--- config.mk ---
export PLATFORM = ihp-sg13g2
export DESIGN_NAME = irq_ctrl
export DESIGN_NICKNAME = d
export VERILOG_FILES = /design/src/rtl/utils_pkg.sv /design/src/rtl/irq_sync.sv /design/src/rtl/irq_ctrl.sv
export SDC_FILE = /design/constraint.sdc
export NUM_CORES = 1
export LEC_CHECK = 0
export BUFFER_PORTS_ARGS = -buffer_cell sg13g2_buf_2
export CAP_MARGIN = 20
export CORE_AREA = 25 25 98 101
export DETAILED_ROUTE_END_ITERATION = 16
export DIE_AREA = 0 0 123 126
export HOLD_SLACK_MARGIN = 0.12
export PLACE_DENSITY_LB_ADDON = 0.05
export RECOVER_POWER = 50
export SLEW_MARGIN = 0
export SYNTH_ARGS = -nofsm -noshare
export SYNTH_HDL_FRONTEND = slang
export SYNTH_SLANG_ARGS = --single-unit
--- constraint.sdc ---
create_clock -name clk -period 2 [get_ports clk]
set_input_delay 0.2 -clock clk [delete_from_list [all_inputs] [get_ports clk]]
set_output_delay 0.2 -clock clk [all_outputs]
set_load 0.1 [all_outputs]
--- src/rtl/utils_pkg.sv ---
// Shared types for the interrupt front-end: the FSM state encoding and the
// interrupt bundle handed to the CSR block.
package utils_pkg;

   typedef enum logic [1:0] {
      ST_IDLE  = 2'd0,
      ST_OFFER = 2'd1,
      ST_BUSY  = 2'd2
   } irq_ctrl_st_t;

   typedef struct packed {
      logic ext_irq;
      logic sw_irq;
      logic timer_irq;
   } s_irq_t;

endpackage

--- src/rtl/irq_sync.sv ---
// Vector multi-flop synchroniser for asynchronous level inputs; every bit
// passes through STAGES flops and resets to 0.
module irq_sync #(
   parameter int WIDTH  = 1,
   parameter int STAGES = 2
) (
   input  logic             clk,
   input  logic             rst,
   input  logic [WIDTH-1:0] d_i,
   output logic [WIDTH-1:0] q_o
);

   logic [STAGES-1:0][WIDTH-1:0] sync_q;
   logic [STAGES-1:0][WIDTH-1:0] sync_d;

   always_comb begin
      sync_d = {sync_q[STAGES-2:0], d_i};
   end

   always_ff @(posedge clk or posedge rst) begin
      if (rst) begin
         sync_q <= '0;
      end else begin
         sync_q <= sync_d;
      end
   end

   assign q_o = sync_q[STAGES-1];

endmodule

--- src/rtl/irq_ctrl.sv ---
// Interrupt front-end: synchronises raw lines, latches edge sources, picks the
// lowest-numbered eligible external source and runs the claim/complete handshake.
module irq_ctrl
   import utils_pkg::*;
#(
   parameter int                     NUM_EXT_IRQ = 8,
   parameter int                     SYNC_STAGES = 2,
   parameter logic [NUM_EXT_IRQ-1:0] EDGE_MASK   = '0
) (
   input  logic                                 clk,
   input  logic                                 rst,
   input  logic [NUM_EXT_IRQ-1:0]               ext_irq_i,
   input  logic                                 sw_irq_i,
   input  logic                                 timer_irq_i,
   input  logic [NUM_EXT_IRQ-1:0]               ext_en_i,
   input  logic                                 claim_i,
   input  logic                                 complete_i,
   input  logic [$clog2(NUM_EXT_IRQ+1)-1:0]     complete_id_i,
   output s_irq_t                               irq_o,
   output logic [$clog2(NUM_EXT_IRQ+1)-1:0]     ext_id_o
);

   localparam int EXT_ID_W = $clog2(NUM_EXT_IRQ + 1);
   localparam int SYNC_W   = NUM_EXT_IRQ + 2;

   logic [SYNC_W-1:0]      sync_out;
   logic [NUM_EXT_IRQ-1:0] ext_s;
   logic                   sw_s;
   logic                   timer_s;

   irq_sync #(
      .WIDTH  (SYNC_W),
      .STAGES (SYNC_STAGES)
   ) u_sync (
      .clk (clk),
      .rst (rst),
      .d_i ({timer_irq_i, sw_irq_i, ext_irq_i}),
      .q_o (sync_out)
   );

   assign ext_s   = sync_out[NUM_EXT_IRQ-1:0];
   assign sw_s    = sync_out[NUM_EXT_IRQ];
   assign timer_s = sync_out[NUM_EXT_IRQ+1];

   // Lowest index wins; returns 1-based ID, 0 when nothing is set.
   function automatic logic [EXT_ID_W-1:0] prio_enc(input logic [NUM_EXT_IRQ-1:0] vec);
      logic [EXT_ID_W-1:0] id;
      id = '0;
      for (int i = NUM_EXT_IRQ - 1; i >= 0; i--) begin
         if (vec[i]) begin
            id = EXT_ID_W'(i + 1);
         end
      end
      return id;
   endfunction

   function automatic logic [NUM_EXT_IRQ-1:0] id_onehot(input logic [EXT_ID_W-1:0] id);
      logic [NUM_EXT_IRQ-1:0] oh;
      oh = '0;
      for (int i = 0; i < NUM_EXT_IRQ; i++) begin
         if (id == EXT_ID_W'(i + 1)) begin
            oh[i] = 1'b1;
         end
      end
      return oh;
   endfunction

   irq_ctrl_st_t           state_q, state_d;
   logic [EXT_ID_W-1:0]    id_q, id_d;
   logic                   ext_irq_q, ext_irq_d;
   logic                   sw_q, sw_d;
   logic                   timer_q, timer_d;
   logic [NUM_EXT_IRQ-1:0] ext_prev_q, ext_prev_d;
   logic [NUM_EXT_IRQ-1:0] edge_pend_q, edge_pend_d;
   logic [NUM_EXT_IRQ-1:0] in_service_q, in_service_d;

   logic [NUM_EXT_IRQ-1:0] pending;
   logic [NUM_EXT_IRQ-1:0] eligible;
   logic [NUM_EXT_IRQ-1:0] id_oh;
   logic [NUM_EXT_IRQ-1:0] edge_set;
   logic [NUM_EXT_IRQ-1:0] claim_clr;
   logic [EXT_ID_W-1:0]    win_id;
   logic                   claim_ok;

   for (genvar gi = 0; gi < NUM_EXT_IRQ; gi++) begin : g_pend
      assign pending[gi] = EDGE_MASK[gi] ? edge_pend_q[gi] : ext_s[gi];
   end

   assign eligible  = pending & ext_en_i & ~in_service_q;
   assign win_id    = prio_enc(eligible);
   assign id_oh     = id_onehot(id_q);
   assign claim_ok  = (state_q == ST_OFFER) && claim_i;
   assign edge_set  = ext_s & ~ext_prev_q & EDGE_MASK;
   assign claim_clr = claim_ok ? id_oh : '0;

   // A fresh edge in the claim cycle must survive, so set is applied after clear.
   always_comb begin
      ext_prev_d  = ext_s;
      sw_d        = sw_s;
      timer_d     = timer_s;
      edge_pend_d = ((edge_pend_q & ~claim_clr) | edge_set) & EDGE_MASK;
   end

   always_comb begin
      state_d      = state_q;
      id_d         = id_q;
      ext_irq_d    = ext_irq_q;
      in_service_d = in_service_q;
      case (state_q)
         ST_IDLE: begin
            id_d      = '0;
            ext_irq_d = 1'b0;
            if (win_id != '0) begin
               state_d   = ST_OFFER;
               id_d      = win_id;
               ext_irq_d = 1'b1;
            end
         end
         ST_OFFER: begin
            if (claim_i) begin
               state_d      = ST_BUSY;
               in_service_d = in_service_q | id_oh;
               ext_irq_d    = 1'b0;
            end else if ((eligible & id_oh) == '0) begin
               state_d   = ST_IDLE;
               id_d      = '0;
               ext_irq_d = 1'b0;
            end else begin
               id_d = win_id;
            end
         end
         ST_BUSY: begin
            // Claimed source is masked by in_service, so this flags only others.
            ext_irq_d = (eligible != '0);
            if (complete_i && (complete_id_i == id_q)) begin
               in_service_d = in_service_q & ~id_oh;
               if (win_id != '0) begin
                  state_d   = ST_OFFER;
                  id_d      = win_id;
                  ext_irq_d = 1'b1;
               end else begin
                  state_d   = ST_IDLE;
                  id_d      = '0;
                  ext_irq_d = 1'b0;
               end
            end
         end
         default: begin
            state_d   = ST_IDLE;
            id_d      = '0;
            ext_irq_d = 1'b0;
         end
      endcase
   end

   always_ff @(posedge clk or posedge rst) begin
      if (rst) begin
         state_q      <= ST_IDLE;
         id_q         <= '0;
         ext_irq_q    <= 1'b0;
         sw_q         <= 1'b0;
         timer_q      <= 1'b0;
         ext_prev_q   <= '0;
         edge_pend_q  <= '0;
         in_service_q <= '0;
      end else begin
         state_q      <= state_d;
         id_q         <= id_d;
         ext_irq_q    <= ext_irq_d;
         sw_q         <= sw_d;
         timer_q      <= timer_d;
         ext_prev_q   <= ext_prev_d;
         edge_pend_q  <= edge_pend_d;
         in_service_q <= in_service_d;
      end
   end

   always_comb begin
      irq_o.ext_irq   = ext_irq_q;
      irq_o.sw_irq    = sw_q;
      irq_o.timer_irq = timer_q;
   end

   assign ext_id_o = id_q;

endmodule

Word-level counts from Yosys, hierarchy flattened
Cells that the tools add are included.
{"block": "word_totals", "input_bits": 26, "elab_cells": 75, "regBits": 37}
{"block": "classes", "mux": 35, "n_bitwise": 7, "reduce_logical": 9, "eq_ne": 16}
{"cell": "$mux W4", "count": 12}
{"cell": "$and A8 B8 Y8", "count": 4}
{"cell": "$eq A4 B3 Y1 const B", "count": 4}
{"cell": "$mux W8", "count": 2}
{"cell": "$not A8 Y8", "count": 2}
{"cell": "$pmux W8 S2", "count": 1}
{"cell": "$mux W1", "count": 13}
{"cell": "$pmux W4 S3", "count": 1}
{"cell": "$eq A4 B2 Y1 const B", "count": 2}
{"cell": "$logic_not A8 Y1", "count": 1}
{"cell": "$mux W2", "count": 4}
{"cell": "$ne A2 B2 Y1 const B", "count": 4}
{"cell": "$or A8 B8 Y8", "count": 1}
{"cell": "$reduce_bool A8 Y1", "count": 1}
{"cell": "$pmux W2 S3", "count": 1}
{"cell": "$reduce_and A3 Y1", "count": 2}
{"cell": "$eq A4 B1 Y1 const B", "count": 1}
{"cell": "$eq A4 B4 Y1", "count": 1}
{"cell": "$eq A4 B4 Y1 const B", "count": 1}
{"cell": "$reduce_bool A4 Y1", "count": 1}
{"cell": "$ne A3 B2 Y1 const B", "count": 1}
{"cell": "$pmux W1 S3", "count": 1}
{"cell": "$eq A2 B1 Y1 const B", "count": 1}
{"cell": "$eq A2 B2 Y1 const B", "count": 1}
{"cell": "other kinds (4)", "count": 4}

Logic depth before layout (Yosys ltp)
Gate-level depths: netlist of run 1.
{"block": "depth", "word_depth": 14, "mapped_depth": 6, "depth_no_buf": 6}

Modules after synthesis
A second synthesis of run 1 with hierarchy kept.
{"block": "unflattened", "cells_unflattened": 139, "hier_area_um2": 2884.9}
{"module": "irq_ctrl", "cells_per_inst": 118, "instances": 1, "area_per_inst_um2": 1897.8}
{"module": "irq_sync", "cells_per_inst": 21, "instances": 1, "area_per_inst_um2": 987.0}

Worst setup path after synthesis of run 1
Ideal clock, no wire load.
{"block": "synth_path", "path_kind": "register to register", "start": "register id_q[3], in the netlist ext_id_o[3]", "end": "register id_q[1], in the netlist ext_id_o[1]", "setup_slack_ns": 0.523, "period_less_slack_ns": 1.477, "arrival_time_ns": 1.353, "t_required_ns": 1.877, "path_stages_with_launch": 7, "path_cell_list": "dfrbpq_1 > nand2b_1 > nor3_1 > or4_1 > a221oi_1 > a21o_1 > o21ai_1"}
{"block": "synth_via", "elab_chain_len": 7}
{"element": "start: declaration", "line": "irq_ctrl.sv:69", "text": "logic [EXT_ID_W-1:0] id_q, id_d;"}
{"element": "start signal: assignment", "line": "irq_ctrl.sv:168", "text": "id_q <= id_d;"}
{"element": "$eq A4 B1 Y1 (tied with other cells)", "line": "irq_ctrl.sv:61", "text": "if (id == EXT_ID_W'(i + 1)) begin"}
{"element": "$mux W1", "line": "irq_ctrl.sv:61"}
{"element": "$and A8 B8 Y8", "line": "irq_ctrl.sv:124", "text": "end else if ((eligible & id_oh) == '0) begin"}
{"element": "$logic_not A8 Y1", "line": "irq_ctrl.sv:124"}
{"element": "$mux W4", "line": "irq_ctrl.sv:124"}
{"element": "$mux W4", "line": "irq_ctrl.sv:120", "text": "if (claim_i) begin"}
{"element": "$pmux W4 S3", "line": "irq_ctrl.sv:109", "text": "case (state_q)"}
Several ways; a longest one is shown, not always the timed one. The select of a mux whose other input is x is not followed.
A chain may end at the register's enable or synchronous reset.

Final worst setup path of run 1
{"block": "layout_path", "start": "register id_q[3], in the netlist ext_id_o[3]", "end": "register id_q[3], in the netlist ext_id_o[3]"}
The elaborated chain is that of the path after synthesis.

==> metrics, run 1 <==
count leader, synth dfrbpq_1; antenna violations before repair 0; DRT iter0 DRCs 65; leak pwr 136 nW; ys flop type dfrbpq_1; Critical Path RT 2.10 ns; non-filler cells, final 195; critical path peak fanout 8; Max Slew Vio Count 0; share of cells above drive strength 1 22.1%; kind of end point of the critical path register; Worst Hold Class reg -> reg; number of fill cells 249; residual DRC count 0; IR drop worst, VDD 3.92 mV; commonest cells in the netlist dfrbpq_1, a21oi_1, nor2_1; TNS Setup 0 ns; PortBufs 32; first-pass GRT wire length 7800 µm; fin crit share 67.2%; critical path class reg -> reg; Clk Tree Root Cell buf_4; Max Root-Sink Buffers 2; Critical Path AT 1.44 ns; Initial Utilization 53.3%; max_cap viols 0; P&R area growth vs syn 22.4%; final hold viol count 0; Cells after Synth 136; Placed Cells 173; I/O pins 33; outcome complete, no violations; Final Setup Violations 0; Syn. warnings 1; crit start category register; WHS 0.194 ns; flops & latches, synth 37; Die X-Extent 123 µm; Routed WL per cell 24.8 µm; total wire length 4830 µm; Row Count 19; pin count of the biggest net entering global routing 9; Tapcell Cnt 0; largest area contributor in the netlist dfrbpq_1; Synth top area share 65.3%; fmax 744 MHz; Vias/cell 5.89; slew margin rel. 89.3%; die height 126 µm; TritonCTS clock tree done; register area 1810 µm²; Cell variety after synth 24; core region area 5210 µm²; routability cong. 0.494; synthesized cell area 2780 µm²; Die Area 15500 µm²; Pwr Total 0.00209 W; Reg clk slew, reported paths 0.04 ns; worst slew pin tran 0.269 ns; Tmin final 1.34 ns; Post-Syn Nets 162; hpwl dp 3660 µm; vias in the first global route 1229; footprint of the multi-input gates 878 µm²; total power divided by cell area 614 nW/µm²; Syn Area/Cell 20.4 µm²; vias 1149; post-synthesis sequential area ratio 65.3%; Clock Skews 0.00550 ns; DRT antenna net count 0; final net count 220; drt first pass iters 4; GRT overflow 0; CTS buffer count 9; # H-tree levels 3; Synth area leaders dfrbpq_1, a21oi_1, nand3b_1; Clock Latency Late Sink 0.22 ns; clk sinks 37; RSZ-0062 raised after global routing no; diode count 0; max-fanout violation count 0; gr usage total 4.65%
report_power, final:
part / switching, W / internal, W
combinational: 0.000336 / 0.000181
sequential: 0.0000574 / 0.00118
clock: 0.000162 / 0.000169
total: 0.000555 / 0.00153
worst max-delay path, cell delays in order (launching register included):
cell	delay, ns
dfrbpq_1	0.20
buf_1	0.16
nand2b_1	0.14
nor3_1	0.06
or4_1	0.21
a221oi_1	0.18
a21o_1	0.19
o21ai_1	0.09
metal layers:
layer,wire (µm),track usage (%),vias to the layer above
Metal1,-,-,616
Metal2,2610,12.0,502
Metal3,2080,7.21,31
Metal4,140,0,0
Metal5,0,0,-
registers in the layout, indices dropped and copies added (netlist names):
signal         flops
timer_q            1
u_sync.q_o        10
ext_irq_q          1
state_q            2
u_sync.sync_d     10
sw_q               1
in_service_q       8
ext_id_o           4
what timing repair did:
| action | in CTS | in global routing |
|---|---|---|
| hold buffers | 10 | 0 |
| setup buffers | 0 | 0 |
| hold endpoints to repair | 10 | 0 |
| gates resized for setup | 0 | 0 |
layout make-up:
type / instances / area share, %
Clock buffer: 9 / 3.85
Inverter: 6 / 0.962
Multi-Input combinational cell: 88 / 25.9
Timing Repair Buffer: 52 / 15.5
Clock inverter: 3 / 0.481
Sequential cell: 37 / 53.4
cells in the final DEF, fill, tap and decap left out, types with 2 or more instances in the layout:
| cell type | netlist | routed |
|---|---|---|
| dlygate4sd3_1 | 0 | 10 |
| nand2b_1 | 7 | 7 |
| buf_2 | 0 | 32 |
| o21ai_1 | 8 | 8 |
| nand3_1 | 3 | 3 |
| buf_1 | 4 | 10 |
| a21oi_1 | 17 | 17 |
| nor2_1 | 10 | 10 |
| nor3_1 | 8 | 8 |
| a21o_1 | 3 | 3 |
| and3_1 | 2 | 2 |
| buf_4 | 0 | 9 |
| inv_1 | 6 | 9 |
| xor2_1 | 3 | 3 |
| nand2_1 | 9 | 9 |
| nand3b_1 | 9 | 9 |
| dfrbpq_1 | 37 | 37 |
kinds of logic after synthesis:
kind of cell           after synthesis  synth area share [%]
flip-flops                          37                  65.3
AND/OR/NAND/NOR                     54                  18.8
XOR/XNOR                             4                  2.09
AO/OA/AOI/OAI                       29                  10.1
multiplexers                         1                 0.654
buffers and inverters               11                  3.07
stage by stage:
stage | worst slack [ns] | area (µm²) | util (%)
after global placement | 0.742 | 3090 | 59.3
after CTS | 0.646 | 3400 | 65.2
after global routing | 0.535 | 3400 | 65.2
final | 0.657 | 3400 | 65.2
after floorplan | 0.523 | 2780 | -
after detailed placement | 0.651 | 3090 | 59.3
worst paths after layout:
kind                       slack [ns]                 to           from  cells after the start
min reg2reg                      0.19            timer_q  u_sync.q_o[9]                      0
max reg2reg                      0.66        ext_id_o[3]    ext_id_o[3]                      7
max in group asynchronous        1.17    in_service_q[7]            rst                      4
max                              0.66        ext_id_o[3]    ext_id_o[3]                      7
min                              0.19            timer_q  u_sync.q_o[9]                      0
min in group asynchronous        0.31  u_sync.sync_d[10]            rst                      2
No activity file was read; power rests on OpenSTA's default activity.
==> run 2, diff against run 1 <==
CORE_AREA = 25 25 99 102   (was 25 25 98 101)
DIE_AREA = 0 0 124 127   (was 0 0 123 126)
clock period = 1.4 ns   (was 2 ns; I/O delays follow)
==> run 2 against run 1 <==
Net effect:
- register-to-register slack lost 0.50 ns
- count of clock-buffer cells in the layout grew 4
- worst setup slack lost 0.50 ns
- utilization grew 0.076 points
- design area grew 1.4%
- routed wire length grew 5.8%
- sequential power grew 43%
- largest power group unchanged
==> metrics, run 2 (synthesized netlist as in run 1, its figures left out) <==
non-filler cells, final 201 (+3.1%); reg-to-reg setup timing slack 0.16 ns (-0.50 ns); slew margin rel. 90.7% (+1.5 points); GRT overflow 0 (unchanged); max-fanout violation count 0 (unchanged); hpwl dp 3910 µm (+6.9%); post-layout util 65.3% (+0.076 points); routability cong. 0.514 (+4.0%); Max Slew Vio Count 0 (unchanged); Tmin final 1.24 ns (-0.105 ns); clk sinks 37 (unchanged); Critical Path AT 1.34 ns (-0.10 ns); Placed Cells 175 (+1.2%); Critical Path RT 1.50 ns (-0.60 ns); final net count 222 (+0.91%); vias in the first global route 1258 (+2.4%); TNS Setup 0 ns (unchanged); antenna violations before repair 0 (unchanged); fin area 3450 µm² (+1.4%); GR Util Metal4 0% (unchanged); I/O pins 33 (unchanged); fin crit share 88.5% (+21 points); Row Count 19 (unchanged); crit start category register; commonest non-fill, non-tap cell in the layout dfrbpq_1; TritonCTS clock tree done; kind of end point of the critical path register; Die X-Extent 124 µm (+0.81%); DRT iter0 DRCs 61 (-6.2%); Clock Skews 0.00486 ns (-0.000636 ns); leak pwr 136 nW (-0.23%); Metal3 Use GR 7.78% (+0.57 points); dpl cell area 3110 µm² (+0.65%); RSZ-0062 raised after global routing no; Final Setup Violations 0 (unchanged); most frequent cells in the layout dfrbpq_1, buf_2, a21oi_1, buf_1; gr usage total 4.78% (+0.13 points); DRT antenna net count 0 (unchanged); Initial Utilization 52.6% (-0.70 points); Clock Latency Late Sink 0.22 ns (about the same); final hold viol count 0 (unchanged); Vias/cell 5.85 (-0.79%); vias 1175 (+2.3%); Max Root-Sink Buffers 2 (unchanged); Crit. Startpoint ext_id_o[1]; number of fill cells 266 (+6.8%); core region area 5270 µm² (+1.3%); fmax 807 MHz (+8.5%); Metal2 Use GR 11.9% (-0.13 points); residual DRC count 0 (unchanged); Tapcell Cnt 0 (unchanged); Die Area 15700 µm² (+1.6%); PortBufs 32 (unchanged); Routed WL per cell 25.4 µm (+2.6%); WHS 0.158 ns (-0.0361 ns); # H-tree levels 3 (unchanged); critical path class reg -> reg; Worst Hold Class in -> reg; share of cells above drive strength 1 22.9% (+0.83 points); outcome complete, no violations; total wire length 5110 µm (+5.8%); Clk Tree Root Cell buf_4; diode count 0 (unchanged); drt first pass iters 4 (unchanged); pin count of the biggest net entering global routing 9 (unchanged); IR drop worst, VDD 9.70 mV (+150%); max_cap viols 0 (unchanged); CTS buffer count 9 (unchanged); grt peak-use layer Metal2; reg2reg start ext_id_o[1]; critical path peak fanout 6 (-2); P&R area growth vs syn 24.1%; hold path startpoint claim_i; total power divided by cell area 882 nW/µm² (+44%); die height 127 µm (+0.79%); worst slew pin tran 0.232 ns (-0.0367 ns); first-pass GRT wire length 8160 µm (+4.7%); Reg clk slew, reported paths 0.04 ns (about the same)
[run 2: final timing paths]
kind / end / cells past startpoint
max: ext_id_o[2] / 7
min: state_q[0] / 3
max reg2reg: ext_id_o[2] / 7
min reg2reg: timer_q / 0
max in group asynchronous: u_sync.q_o[1] / 4
min in group asynchronous: in_service_q[2] / 2
[run 2: stage by stage]
step	total power, W	worst slack, ns
floorplan	0.00234	0.0140
global placement	0.00250	0.220
detailed placement	0.00252	0.175
CTS	0.00306	0.160
global route	0.00319	0.0580
finish	0.00304	0.162
[run 2: layout make-up]
type | instances | area [µm²] | area share [%]
inverter | 6 | 32.7 | 0.948
sequential | 37 | 1820 | 52.8
multi-input combinational | 88 | 878 | 25.5
timing repair buffer | 54 | 541 | 15.7
clock inverter | 3 | 16.3 | 0.474
clock buffer | 13 | 160 | 4.63
[run 2: power by group]
part	switching, W	internal, W	total [W]
Combinational	0.000484	0.000265	0.000749
Sequential	0.0000837	0.00169	0.00177
Clock	0.000241	0.000274	0.000515
[run 2: critical path, stage by stage, from the launching register on]
cell,delay (ns)
dfrbpq_2,0.20
buf_1,0.14
nand2b_1,0.11
nor3_1,0.05
or4_1,0.16
a221oi_1,0.18
a21o_1,0.19
o21ai_1,0.08
[run 2: layer usage]
layer | vias to the layer above | wire length [µm]
Metal3 | 43 | 2260
Metal1 | 621 | -
Metal2 | 511 | 2680
Metal5 | - | 0
Metal4 | 0 | 168
[run 2: timing repair]
action                                 4_1_cts  5_1_grt
hold buffers                                10        0
setup buffers                                0        0
endpoints found under the hold margin       10        0
gates resized for setup                      0        0
